`config.mk`:
```
export PLATFORM = ihp-sg13g2
export DESIGN_NAME = uart_receiver
export DESIGN_NICKNAME = d
export VERILOG_FILES = /design/src/rtl/uart_receiver.sv
export SDC_FILE = /design/constraint.sdc
export NUM_CORES = 1
export LEC_CHECK = 0
export BUFFER_PORTS_ARGS = -buffer_cell sg13g2_buf_2
export CAP_MARGIN = 10
export CORE_MARGIN = 20
export CORE_UTILIZATION = 55
export DETAILED_ROUTE_END_ITERATION = 8
export PLACE_DENSITY = 0.76
export SLEW_MARGIN = 40
export SYNTH_ARGS = -nofsm -noshare
export SYNTH_HDL_FRONTEND = slang
export SYNTH_SLANG_ARGS = --single-unit
```
`constraint.sdc`:
```
create_clock -name clk -period 2.2 [get_ports clk]
set_input_delay 0.11 -clock clk [delete_from_list [all_inputs] [get_ports clk]]
set_output_delay 0.11 -clock clk [all_outputs]
set_load 0.02 [all_outputs]
```
`src/rtl/uart_receiver.sv`:
```
// uart_receiver: 8N1 serial-to-parallel receive stage.
// The rx line passes through a two-flop synchroniser; a five-state FSM
// detects the start bit, samples every bit at its mid-point and checks
// the stop bit. A good byte is presented with a one-cycle o_valid pulse,
// a low stop bit with a one-cycle o_framing_error pulse.
module uart_receiver #(
    parameter int BAUD_RATE       = 10000,
    parameter int CLOCK_FREQUENCY = 250000
) (
    input  logic       clk,
    input  logic       i_reset_n,
    input  logic       i_rx,
    output logic [7:0] o_data,
    output logic       o_valid,
    output logic       o_framing_error,
    output logic       o_busy
);

    localparam int CYCLES_PER_SAMPLE = CLOCK_FREQUENCY / BAUD_RATE;
    localparam int HALF_SAMPLE       = CYCLES_PER_SAMPLE / 2;

    // Counter values at which a bit period ends / the start bit is checked.
    localparam logic [15:0] BIT_END  = 16'(CYCLES_PER_SAMPLE - 1);
    localparam logic [15:0] HALF_END = 16'(HALF_SAMPLE - 1);

    typedef enum logic [2:0] {
        IDLE      = 3'd0,
        START     = 3'd1,
        DATA      = 3'd2,
        STOP      = 3'd3,
        WAIT_IDLE = 3'd4
    } state_e;

    state_e      state_q, state_d;
    logic [15:0] counter_q, counter_d;
    logic [2:0]  bit_idx_q, bit_idx_d;
    logic [7:0]  shift_q, shift_d;
    logic [7:0]  data_q, data_d;
    logic        valid_q, valid_d;
    logic        ferr_q, ferr_d;
    logic        busy_q;
    logic        sync1_q, sync2_q;
    logic        rx_s;

    assign rx_s = sync2_q;

    // Two-flop synchroniser on the asynchronous rx line; idles high.
    always_ff @(posedge clk or negedge i_reset_n) begin
        if (!i_reset_n) begin
            sync1_q <= 1'b1;
            sync2_q <= 1'b1;
        end else begin
            sync1_q <= i_rx;
            sync2_q <= sync1_q;
        end
    end

    // State, datapath and registered output flops.
    always_ff @(posedge clk or negedge i_reset_n) begin
        if (!i_reset_n) begin
            state_q   <= IDLE;
            counter_q <= 16'd0;
            bit_idx_q <= 3'd0;
            shift_q   <= 8'h00;
            data_q    <= 8'h00;
            valid_q   <= 1'b0;
            ferr_q    <= 1'b0;
            busy_q    <= 1'b0;
        end else begin
            state_q   <= state_d;
            counter_q <= counter_d;
            bit_idx_q <= bit_idx_d;
            shift_q   <= shift_d;
            data_q    <= data_d;
            valid_q   <= valid_d;
            ferr_q    <= ferr_d;
            busy_q    <= (state_d != IDLE);
        end
    end

    // Next-state logic for the FSM, cycle counter, bit index and shift register.
    always_comb begin
        state_d   = state_q;
        counter_d = counter_q;
        bit_idx_d = bit_idx_q;
        shift_d   = shift_q;
        case (state_q)
            IDLE: begin
                if (!rx_s) begin
                    state_d   = START;
                    counter_d = 16'd0;
                end else begin
                    state_d   = IDLE;
                end
            end
            START: begin
                if (counter_q == HALF_END) begin
                    counter_d = 16'd0;
                    if (!rx_s) begin
                        state_d   = DATA;
                        bit_idx_d = 3'd0;
                    end else begin
                        // Line went back high before mid-bit: glitch, not a start bit.
                        state_d   = IDLE;
                    end
                end else begin
                    counter_d = counter_q + 16'd1;
                end
            end
            DATA: begin
                if (counter_q == BIT_END) begin
                    shift_d[bit_idx_q] = rx_s;
                    counter_d          = 16'd0;
                    if (bit_idx_q == 3'd7) begin
                        state_d   = STOP;
                        bit_idx_d = 3'd0;
                    end else begin
                        bit_idx_d = bit_idx_q + 3'd1;
                    end
                end else begin
                    counter_d = counter_q + 16'd1;
                end
            end
            STOP: begin
                if (counter_q == BIT_END) begin
                    counter_d = 16'd0;
                    if (rx_s) begin
                        state_d = IDLE;
                    end else begin
                        state_d = WAIT_IDLE;
                    end
                end else begin
                    counter_d = counter_q + 16'd1;
                end
            end
            WAIT_IDLE: begin
                // Wait out a held-low line so a break yields a single error.
                if (rx_s) begin
                    state_d = IDLE;
                end else begin
                    state_d = WAIT_IDLE;
                end
            end
            default: begin
                state_d   = IDLE;
                counter_d = 16'd0;
                bit_idx_d = 3'd0;
            end
        endcase
    end

    // Output decode: the stop-bit decision produces either o_valid or o_framing_error.
    always_comb begin
        valid_d = 1'b0;
        ferr_d  = 1'b0;
        data_d  = data_q;
        case (state_q)
            STOP: begin
                if (counter_q == BIT_END) begin
                    if (rx_s) begin
                        valid_d = 1'b1;
                        data_d  = shift_q;
                    end else begin
                        ferr_d  = 1'b1;
                    end
                end else begin
                    valid_d = 1'b0;
                end
            end
            default: begin
                valid_d = 1'b0;
            end
        endcase
    end

    assign o_data          = data_q;
    assign o_valid         = valid_q;
    assign o_framing_error = ferr_q;
    assign o_busy          = busy_q;

endmodule
```
==> results.yml, run 1 <==
drt:
  drt_wl_total_mm: 5.340
  viasPerCell: 6.292
  drt-pass1-iter-count: 4
  wl_per_cell_um: 21.11
  wl_metal4_um: 36
  drtAntennaViolNets: 0
  via_count: 1592
  metal2_length_mm: 2.698
  metal3_length_mm: 2.605
  drc: 0
  drtIter0Drc: 89
sta:
  finalHoldViolCount: 0
  fin_hold_ws_ps: 111.2
  fin_crit_sh_pct: 73.84
  clock-skew-final_ps: 5.427
  setup_slack_ps: 575.4
  worstMarginPinSlew_ps: 330.0
  drv_slew: 0
  fin_tns_setup_ps: 0
  setup_violations: 0
  drv_fanout: 0
  fmaxAchievable_ghz: 0.6156
  slew_headroom_pct: 86.84
  rsz0062_at_grt: "false"
  period_minus_slack_ps: 1625
critical_path:
  max_stage_delay_ps: 350
  critPathKind: "flop to flop"
  r2r-end: "o_data[3]"
  cp-start-kind: "flop"
  path_max_fanout: 8
  required_ps: 2300
  crit_family: "simple AND/OR/NAND/NOR gates"
  r2r_cells: 5
  critical-path-slowest-cell: "nand3b_1"
  r2r-start: "counter_q[13]"
  endpoint_kind: "flop"
  crit_buf_inv: 1
  worstPathCellList: "nor4_2 > nand3b_1 > nor4_1 > buf_1 > mux2_1"
  r2r_setup_slack_ps: 580
  arrival_ps: 1730
grt:
  use_metal3_pct: 8.923
  grt_pass1_wl_mm: 9.324
  grt_usage_pct: 5.145
  gr-usage-metal2_pct: 12.01
  grt_remaining_overflow: 0
  grt_use_metal4_pct: 0
  grt_pass1_vias: 1685
  antenna_found_initial: 0
  grt_max_degree: 9
  grt.busiest_layer: "Metal2"
placement:
  numPortBuffers: 13
  gp_congestion: 0.4788
  pre_cts_slack_ps: 561.1
  dp_hpwl_mm: 3.983
  placed_cells: 238
synth:
  synth-xor-area-share_pct: 1.109
  ys_types: 29
  synth_area_sq_um: 3928
  synth_area_leaders: "dfrbpq_1, mux2_1, o21ai_1"
  synth_nets: 223
  postSynthCellCount: 220
  synth_top_area_cell: "dfrbpq_1"
  synth-seq-cells: 43
  yosys.area.top_type_share_pct: 53.63
  synth_comb_area_leader: "simple AND/OR/NAND/NOR gates"
  ys_seq_area_share_pct: 53.63
  synth_most_common_cell: "dfrbpq_1"
  synth.mux.area_fraction_pct: 6.929
  synth_compound_area_share_pct: 11.55
  synthSimpleGateAreaFrac_pct: 22.54
  synth_top_flop_cell: "dfrbpq_1"
  yosysWarnings: 1
  syn_avg_cell_area_sq_um: 17.86
  synth_common_cells: "dfrbpq_1, o21ai_1, nand2_1"
floorplan:
  fp.dieW_um: 124.5
  num_rows: 21
  coreArea_sq_um: 6668
  tap_cells: 0
  die_area_sq_um: 15500
  initial_utilization_pct: 58.91
  fp.dieH_um: 124.5
  pin_count: 14
clock_network:
  clk_pin_slew_ps: 50
  post_cts_resized: 0
  cts_setup_buffers: 0
  cts_buffers: 9
  htree_num_levels: 3
  cts_tree: "built"
  cts.sinks: 43
  root_buffer: "buf_4"
  clk_path_buf_depth: 2
  clk_latency_ps: 220
final_layout:
  drive_gt1_share_pct: 10.28
  fillers: 343
  utilization_pct: 63.16
  syn_to_final_growth_pct: 7.205
  fin_cells: 253
  antenna_cells: 0
  fin_nets: 253
pwr:
  p_leak_nw: 172.3
  powerDensity_nw_per_um2: 423.2
  max-vdd-ir-drop_mv: 4.132
min_path:
  hold_path.class: "input pin to asynchronous set/reset pin"
run:
  maxCapViolCount: 0
outcome:
  status: "finished, final reports clean"
==> flip-flops by register name, indices dropped and copies added, names as in the netlist <==
| register | flops |
|---|---|
| o_busy | 1 |
| rx_s | 1 |
| bit_idx_q | 3 |
| shift_q | 8 |
| o_framing_error | 1 |
| state_q | 3 |
| o_valid | 1 |
| o_data | 8 |
| counter_q | 16 |
| sync1_q | 1 |
==> final cells by class <==
type                    count  area (sq um)  share of cell area [%]
inverters                   9         48.99                   1.163
flip-flops and latches     43          2107                   50.02
clock inverters             5         27.22                  0.6463
repair buffers             29         243.1                   5.773
clock buffers               9         130.6                   3.102
multi-input cells         158          1655                   39.29
==> placed cells by master (no fill, tap or decap), types with 4 or more instances in the layout <==
cell	n
buf_2	13
nor2b_1	9
nand4_1	6
nand2_1	22
nand2b_1	7
a21oi_1	6
buf_4	9
inv_1	14
nor3_1	4
dfrbpq_1	43
a21o_1	9
nor2_1	15
nand3_1	11
buf_1	15
nor4_1	5
o21ai_1	29
mux2_1	15
==> layer usage <==
layer	part of all wire, %	vias to the layer above
Metal1	-	869
Metal2	51	714
Metal3	49	9
Metal4	0.67	0
Metal5	0	-
==> metrics by stage <==
| stage | total power, W | instance area (sq um) |
|---|---|---|
| after floorplan | 0.001410 | 3928 |
| after global placement | 0.001464 | 4037 |
| after detailed placement | 0.001466 | 4037 |
| after CTS | 0.001790 | 4211 |
| after global routing | 0.001862 | 4211 |
| final | 0.001782 | 4211 |
==> where the power goes <==
| group | internal, W | switching [W] | total [W] |
|---|---|---|---|
| sequential | 0.00113 | 0.0000307 | 0.00116 |
| clock | 0.000157 | 0.000171 | 0.000328 |
| combinational | 0.000115 | 0.000182 | 0.000298 |
==> worst max-delay path by stage <==
stage / from / slack (ps) / cells after the start / to
floorplan: counter_q[0] / 980 / 7 / counter_q[14]
global placement: counter_q[13] / 580 / 5 / o_data[2]
detailed placement: counter_q[13] / 560 / 5 / o_data[5]
CTS: counter_q[13] / 550 / 5 / o_data[5]
global route: counter_q[13] / 430 / 5 / o_data[1]
finish: counter_q[13] / 580 / 5 / o_data[3]
==> repair_timing <==
item,CTS,global route
endpoints found under the setup margin,0,0
hold buffers,1,0
hold endpoints to repair,1,0
==> cell families after synthesis <==
group | after synthesis
AND/OR/NAND/NOR | 94
AO/OA/AOI/OAI | 46
flip-flops | 43
buffers and inverters | 19
multiplexers | 15
XOR/XNOR | 3
No activity file was read; power rests on OpenSTA's default activity.
==> run 2: changes to the inputs <==
==> constraint.sdc (replaced) <==
create_clock -name clk -period 1.6 [get_ports clk]
set_input_delay 0.08 -clock clk [delete_from_list [all_inputs] [get_ports clk]]
set_output_delay 0.08 -clock clk [all_outputs]
set_load 0.02 [all_outputs]
==> results.yml, run 2 (same netlist as run 1, synthesis figures left out) <==
outcome:
  status: "finished, final reports clean"
sta:
  clock-skew-final_ps: 6.528
  fin_crit_sh_pct: 87.17
  slew_headroom_pct: 85.86
  period_minus_slack_ps: 1395
  drv_fanout: 0
  drv_slew: 0
  fin_tns_setup_ps: 0
  setup_violations: 0
  worstMarginPinSlew_ps: 354.5
  rsz0062_at_grt: "false"
  fmaxAchievable_ghz: 0.7170
  finalHoldViolCount: 0
final_layout:
  layout_commonest_cell: "dfrbpq_1"
  syn_to_final_growth_pct: 8.268
  utilization_pct: 63.78
  antenna_cells: 0
  largest-register: "counter_q"
  largest_register_ffs: 16
  layout_common_cells: "dfrbpq_1, o21ai_1, nand2_1"
  drive_gt1_share_pct: 11.24
  fillers: 341
  fin_nets: 258
grt:
  grt_pass1_vias: 1696
  grt_remaining_overflow: 0
  grt_max_degree: 9
  grt_pass1_wl_mm: 9.619
  antenna_found_initial: 0
  grt_usage_pct: 5.425
floorplan:
  fp.dieH_um: 124.5
  pin_count: 14
  coreArea_sq_um: 6668
  initial_utilization_pct: 58.91
  num_rows: 21
  fp.dieW_um: 124.5
  tap_cells: 0
  die_area_sq_um: 15500
critical_path:
  r2r_setup_slack_ps: 210
  r2r_cells: 6
  r2r-end: "shift_q[2]"
  endpoint_kind: "flop"
  cp-startpoint: "counter_q[6]"
  endpoint: "shift_q[2]"
  path_max_fanout: 8
  arrival_ps: 1500
  r2r-start: "counter_q[6]"
  cp-start-kind: "flop"
  required_ps: 1710
  critPathKind: "flop to flop"
pwr:
  powerDensity_nw_per_um2: 580.6
  p_leak_nw: 170.3
  max-vdd-ir-drop_mv: 6.443
drt:
  drt-pass1-iter-count: 4
  viasPerCell: 6.353
  wl_per_cell_um: 22.05
  drtIter0Drc: 81
  via_count: 1639
  drc: 0
  drtAntennaViolNets: 0
  drt_wl_total_mm: 5.688
clock_network:
  cts_tree: "built"
  htree_num_levels: 3
  clk_latency_ps: 220
  root_buffer: "buf_4"
  cts_buffers: 9
  clk_path_buf_depth: 2
  cts.sinks: 43
  clk_pin_slew_ps: 40
run:
  maxCapViolCount: 0
placement:
  gp_congestion: 0.4801
  dp_hpwl_mm: 4.205
  numPortBuffers: 13
min_path:
  hold_path.class: "input pin to asynchronous set/reset pin"
[run 2: cell types whose count changed in the layout (fill, tap and decap cells not counted), sizes merged]
cell / previous run / this run
buf: 37 / 42
[run 2: routing by layer]
metal,global-route usage (%),up-vias,wire (um)
Metal5,0,-,0
Metal4,0,0,61
Metal3,9.151,16,2750
Metal2,13.00,739,2875
Metal1,-,884,-
[run 2: worst max-delay path: stages (launching register included)]
cell and delay, ps:
dfrbpq_1 220, nor4_1 210, nand3_1 160, buf_1 180, nor4_1 260, nand2_1 100
mux2_1 150
[run 2: what timing repair did]
item | 4_1_cts | 5_1_grt
gates resized for setup | 0 | 0
endpoints found under the hold margin | 1 | 0
hold buffers | 1 | 0
setup buffers | 0 | 0
[run 2: worst min-delay path by stage]
stage            endpoint  slack, ps  depth (start not counted)
2_1_floorplan     sync1_q        130                          1
3_3_place_gp         rx_s        180                          0
3_5_place_dp         rx_s        190                          0
4_1_cts           sync1_q         80                          1
5_1_grt           sync1_q         60                          1
6_report       state_q[0]         90                          1
[run 2: final cells by class]
| cell class | count | area (sq um) | share of cell area [%] |
|---|---|---|---|
| sequential | 43 | 2107 | 49.53 |
| multi-input combinational | 158 | 1655 | 38.91 |
| timing repair buffer | 34 | 284.9 | 6.698 |
| clock buffer | 9 | 130.6 | 3.072 |
| inverter | 9 | 48.99 | 1.152 |
| clock inverter | 5 | 27.22 | 0.6399 |
[run 2: metrics by stage]
stage / std cells / cell area [sq um] / hold WS, ps / total power [W] / worst slack [ps]
3_5_place_dp: 243 / 4079 / 187.8 / 0.002028 / 218.8
3_3_place_gp: 243 / 4079 / 184.6 / 0.002025 / 261.9
4_1_cts: 258 / 4253 / 76.63 / 0.002480 / 203.3
6_report: 258 / 4253 / 85.65 / 0.002469 / 205.3
2_1_floorplan: 220 / 3928 / 130.8 / 0.001938 / 379.8
5_1_grt: 258 / 4253 / 59.92 / 0.002575 / 65.88
[run 2: report_power, final]
part	internal, W	total, W	switching, W
sequential	0.00155	0.00160	0.0000506
combinational	0.000167	0.000416	0.000249
clock	0.000216	0.000455	0.000239
total	0.00193	0.00247	0.000538
==> run 3: changes to the inputs <==
--- a/config.mk
+++ b/config.mk
@@ -7,8 +7,9 @@
 export LEC_CHECK = 0
 export BUFFER_PORTS_ARGS = -buffer_cell sg13g2_buf_2
 export CAP_MARGIN = 10
-export CORE_MARGIN = 20
+export CORE_MARGIN = 35
 export CORE_UTILIZATION = 55
+export CTS_BUF_LIST = sg13g2_buf_2 sg13g2_buf_4 sg13g2_buf_8
 export DETAILED_ROUTE_END_ITERATION = 8
 export PLACE_DENSITY = 0.76
 export SLEW_MARGIN = 40
==> results.yml, run 3 (same netlist as run 1, synthesis figures left out) <==
grt:
  grt_pass1_wl_mm: 9.324
  grt_max_degree: 9
  antenna_found_initial: 0
  grt_usage_pct: 3.369
  grt_remaining_overflow: 0
  grt_pass1_vias: 1627
critical_path:
  critPathKind: "flop to flop"
  cp-start-kind: "flop"
  path_max_fanout: 8
  arrival_ps: 1570
  required_ps: 1710
  endpoint_kind: "flop"
clock_network:
  cts_tree: "built"
  root_buffer: "buf_4"
  clk_pin_slew_ps: 50
  cts_setup_buffers: 0
  clk_latency_ps: 220
  clk_path_buf_depth: 2
  cts_buffers: 9
  htree_num_levels: 3
  cts.sinks: 43
  post_cts_resized: 0
drt:
  metal2_length_mm: 2.890
  drc: 0
  wl_metal4_um: 85
  drt-pass1-iter-count: 4
  drtIter0Drc: 91
  viasPerCell: 6.245
  drt_wl_total_mm: 5.769
  wl_per_cell_um: 22.45
  via_count: 1605
  drtAntennaViolNets: 0
  metal3_length_mm: 2.793
final_layout:
  multiInputGateArea_sq_um: 1655
  fin_nets: 257
  seq_area_sq_um: 2107
  antenna_cells: 0
  layout_commonest_cell: "dfrbpq_1"
  largest_register_ffs: 16
  fillers: 322
  fin_cells: 257
  largest-register: "counter_q"
  drive_gt1_share_pct: 11.28
  layout_common_cells: "dfrbpq_1, o21ai_1, nand2_1"
  syn_to_final_growth_pct: 8.083
run:
  maxCapViolCount: 0
floorplan:
  die_area_sq_um: 23870
  fp.dieW_um: 154.5
  initial_utilization_pct: 58.91
  fp.dieH_um: 154.5
  pin_count: 14
  coreArea_sq_um: 6668
  tap_cells: 0
  num_rows: 21
sta:
  fmaxAchievable_ghz: 0.6859
  fin_tns_setup_ps: 0
  finalHoldViolCount: 0
  drv_fanout: 0
  fin_crit_sh_pct: 91.13
  worstMarginPinSlew_ps: 307.6
  setup_violations: 0
  clock-skew-final_ps: 7.643
  rsz0062_at_grt: "false"
  slew_headroom_pct: 87.73
  drv_slew: 0
  period_minus_slack_ps: 1458
outcome:
  status: "finished, final reports clean"
pwr:
  p_leak_nw: 172.9
  max-vdd-ir-drop_mv: 7.346
  powerDensity_nw_per_um2: 579.8
placement:
  placed_cells: 242
  dp_hpwl_mm: 4.413
  gp_congestion: 0.4778
  numPortBuffers: 13
min_path:
  hold_path.class: "input pin to asynchronous set/reset pin"
[run 3: changes by cell type in the layout (fill, tap and decap cells not counted), sizes merged]
cell / change
buf: -1
[run 3: power by group]
part,internal [W],switching (W)
sequential,0.00155,0.0000544
clock,0.000216,0.000234
combinational,0.000165,0.000244
[run 3: per-stage QoR]
| stage | hold WS (ps) | power, W | utilization [%] | setup WS [ps] | cell area [sq um] |
|---|---|---|---|---|---|
| floorplan | 130.8 | 0.001938 | - | 379.8 | 3928 |
| global placement | 189.1 | 0.002023 | 61.06 | 260.3 | 4072 |
| detailed placement | 186.2 | 0.002024 | 61.06 | 202.0 | 4072 |
| CTS | 61.14 | 0.002471 | 63.67 | 181.2 | 4246 |
| global route | 48.53 | 0.002560 | 63.67 | 65.73 | 4246 |
| finish | 67.25 | 0.002462 | 63.67 | 142.0 | 4246 |
[run 3: path summary, 6_finish.rpt]
check                        startpoint    endpoint  slack [ps]  cells after the start
setup / recovery           counter_q[6]  shift_q[1]         140                      6
hold / removal                i_reset_n     sync1_q          70                      1
setup reg to reg           counter_q[6]  shift_q[1]         140                      6
hold reg to reg                 sync1_q        rx_s         200                      0
max in group asynchronous     i_reset_n     o_valid        1110                      3
min in group clk                sync1_q        rx_s         200                      0
[run 3: timing repair]
action,CTS,global route
hold buffers,1,0
hold endpoints to repair,1,0
setup endpoints to repair,0,0
[run 3: metal layers]
metal | GRT usage (%) | vias to the layer above | part of all wire (%)
Metal1 | - | 879 | -
Metal2 | 7.772 | 708 | 50
Metal3 | 5.882 | 18 | 48
Metal4 | 0 | 0 | 1.5
Metal5 | 0 | - | 0
[run 3: worst max-delay path, cell delays in order, from the launching register on]
cell and delay [ps]:
dfrbpq_1 220, nor4_1 220, nand3_1 160, buf_1 180
nor4_1 290, nand2_1 120, mux2_1 140
[run 3: final cells by class]
cell class              instances  share of cell area (%)
repair buffers                 33                   6.538
multi-input cells             158                   38.97
clock buffers                   9                   3.077
clock inverters                 5                  0.6410
flip-flops and latches         43                   49.62
inverters                       9                   1.154
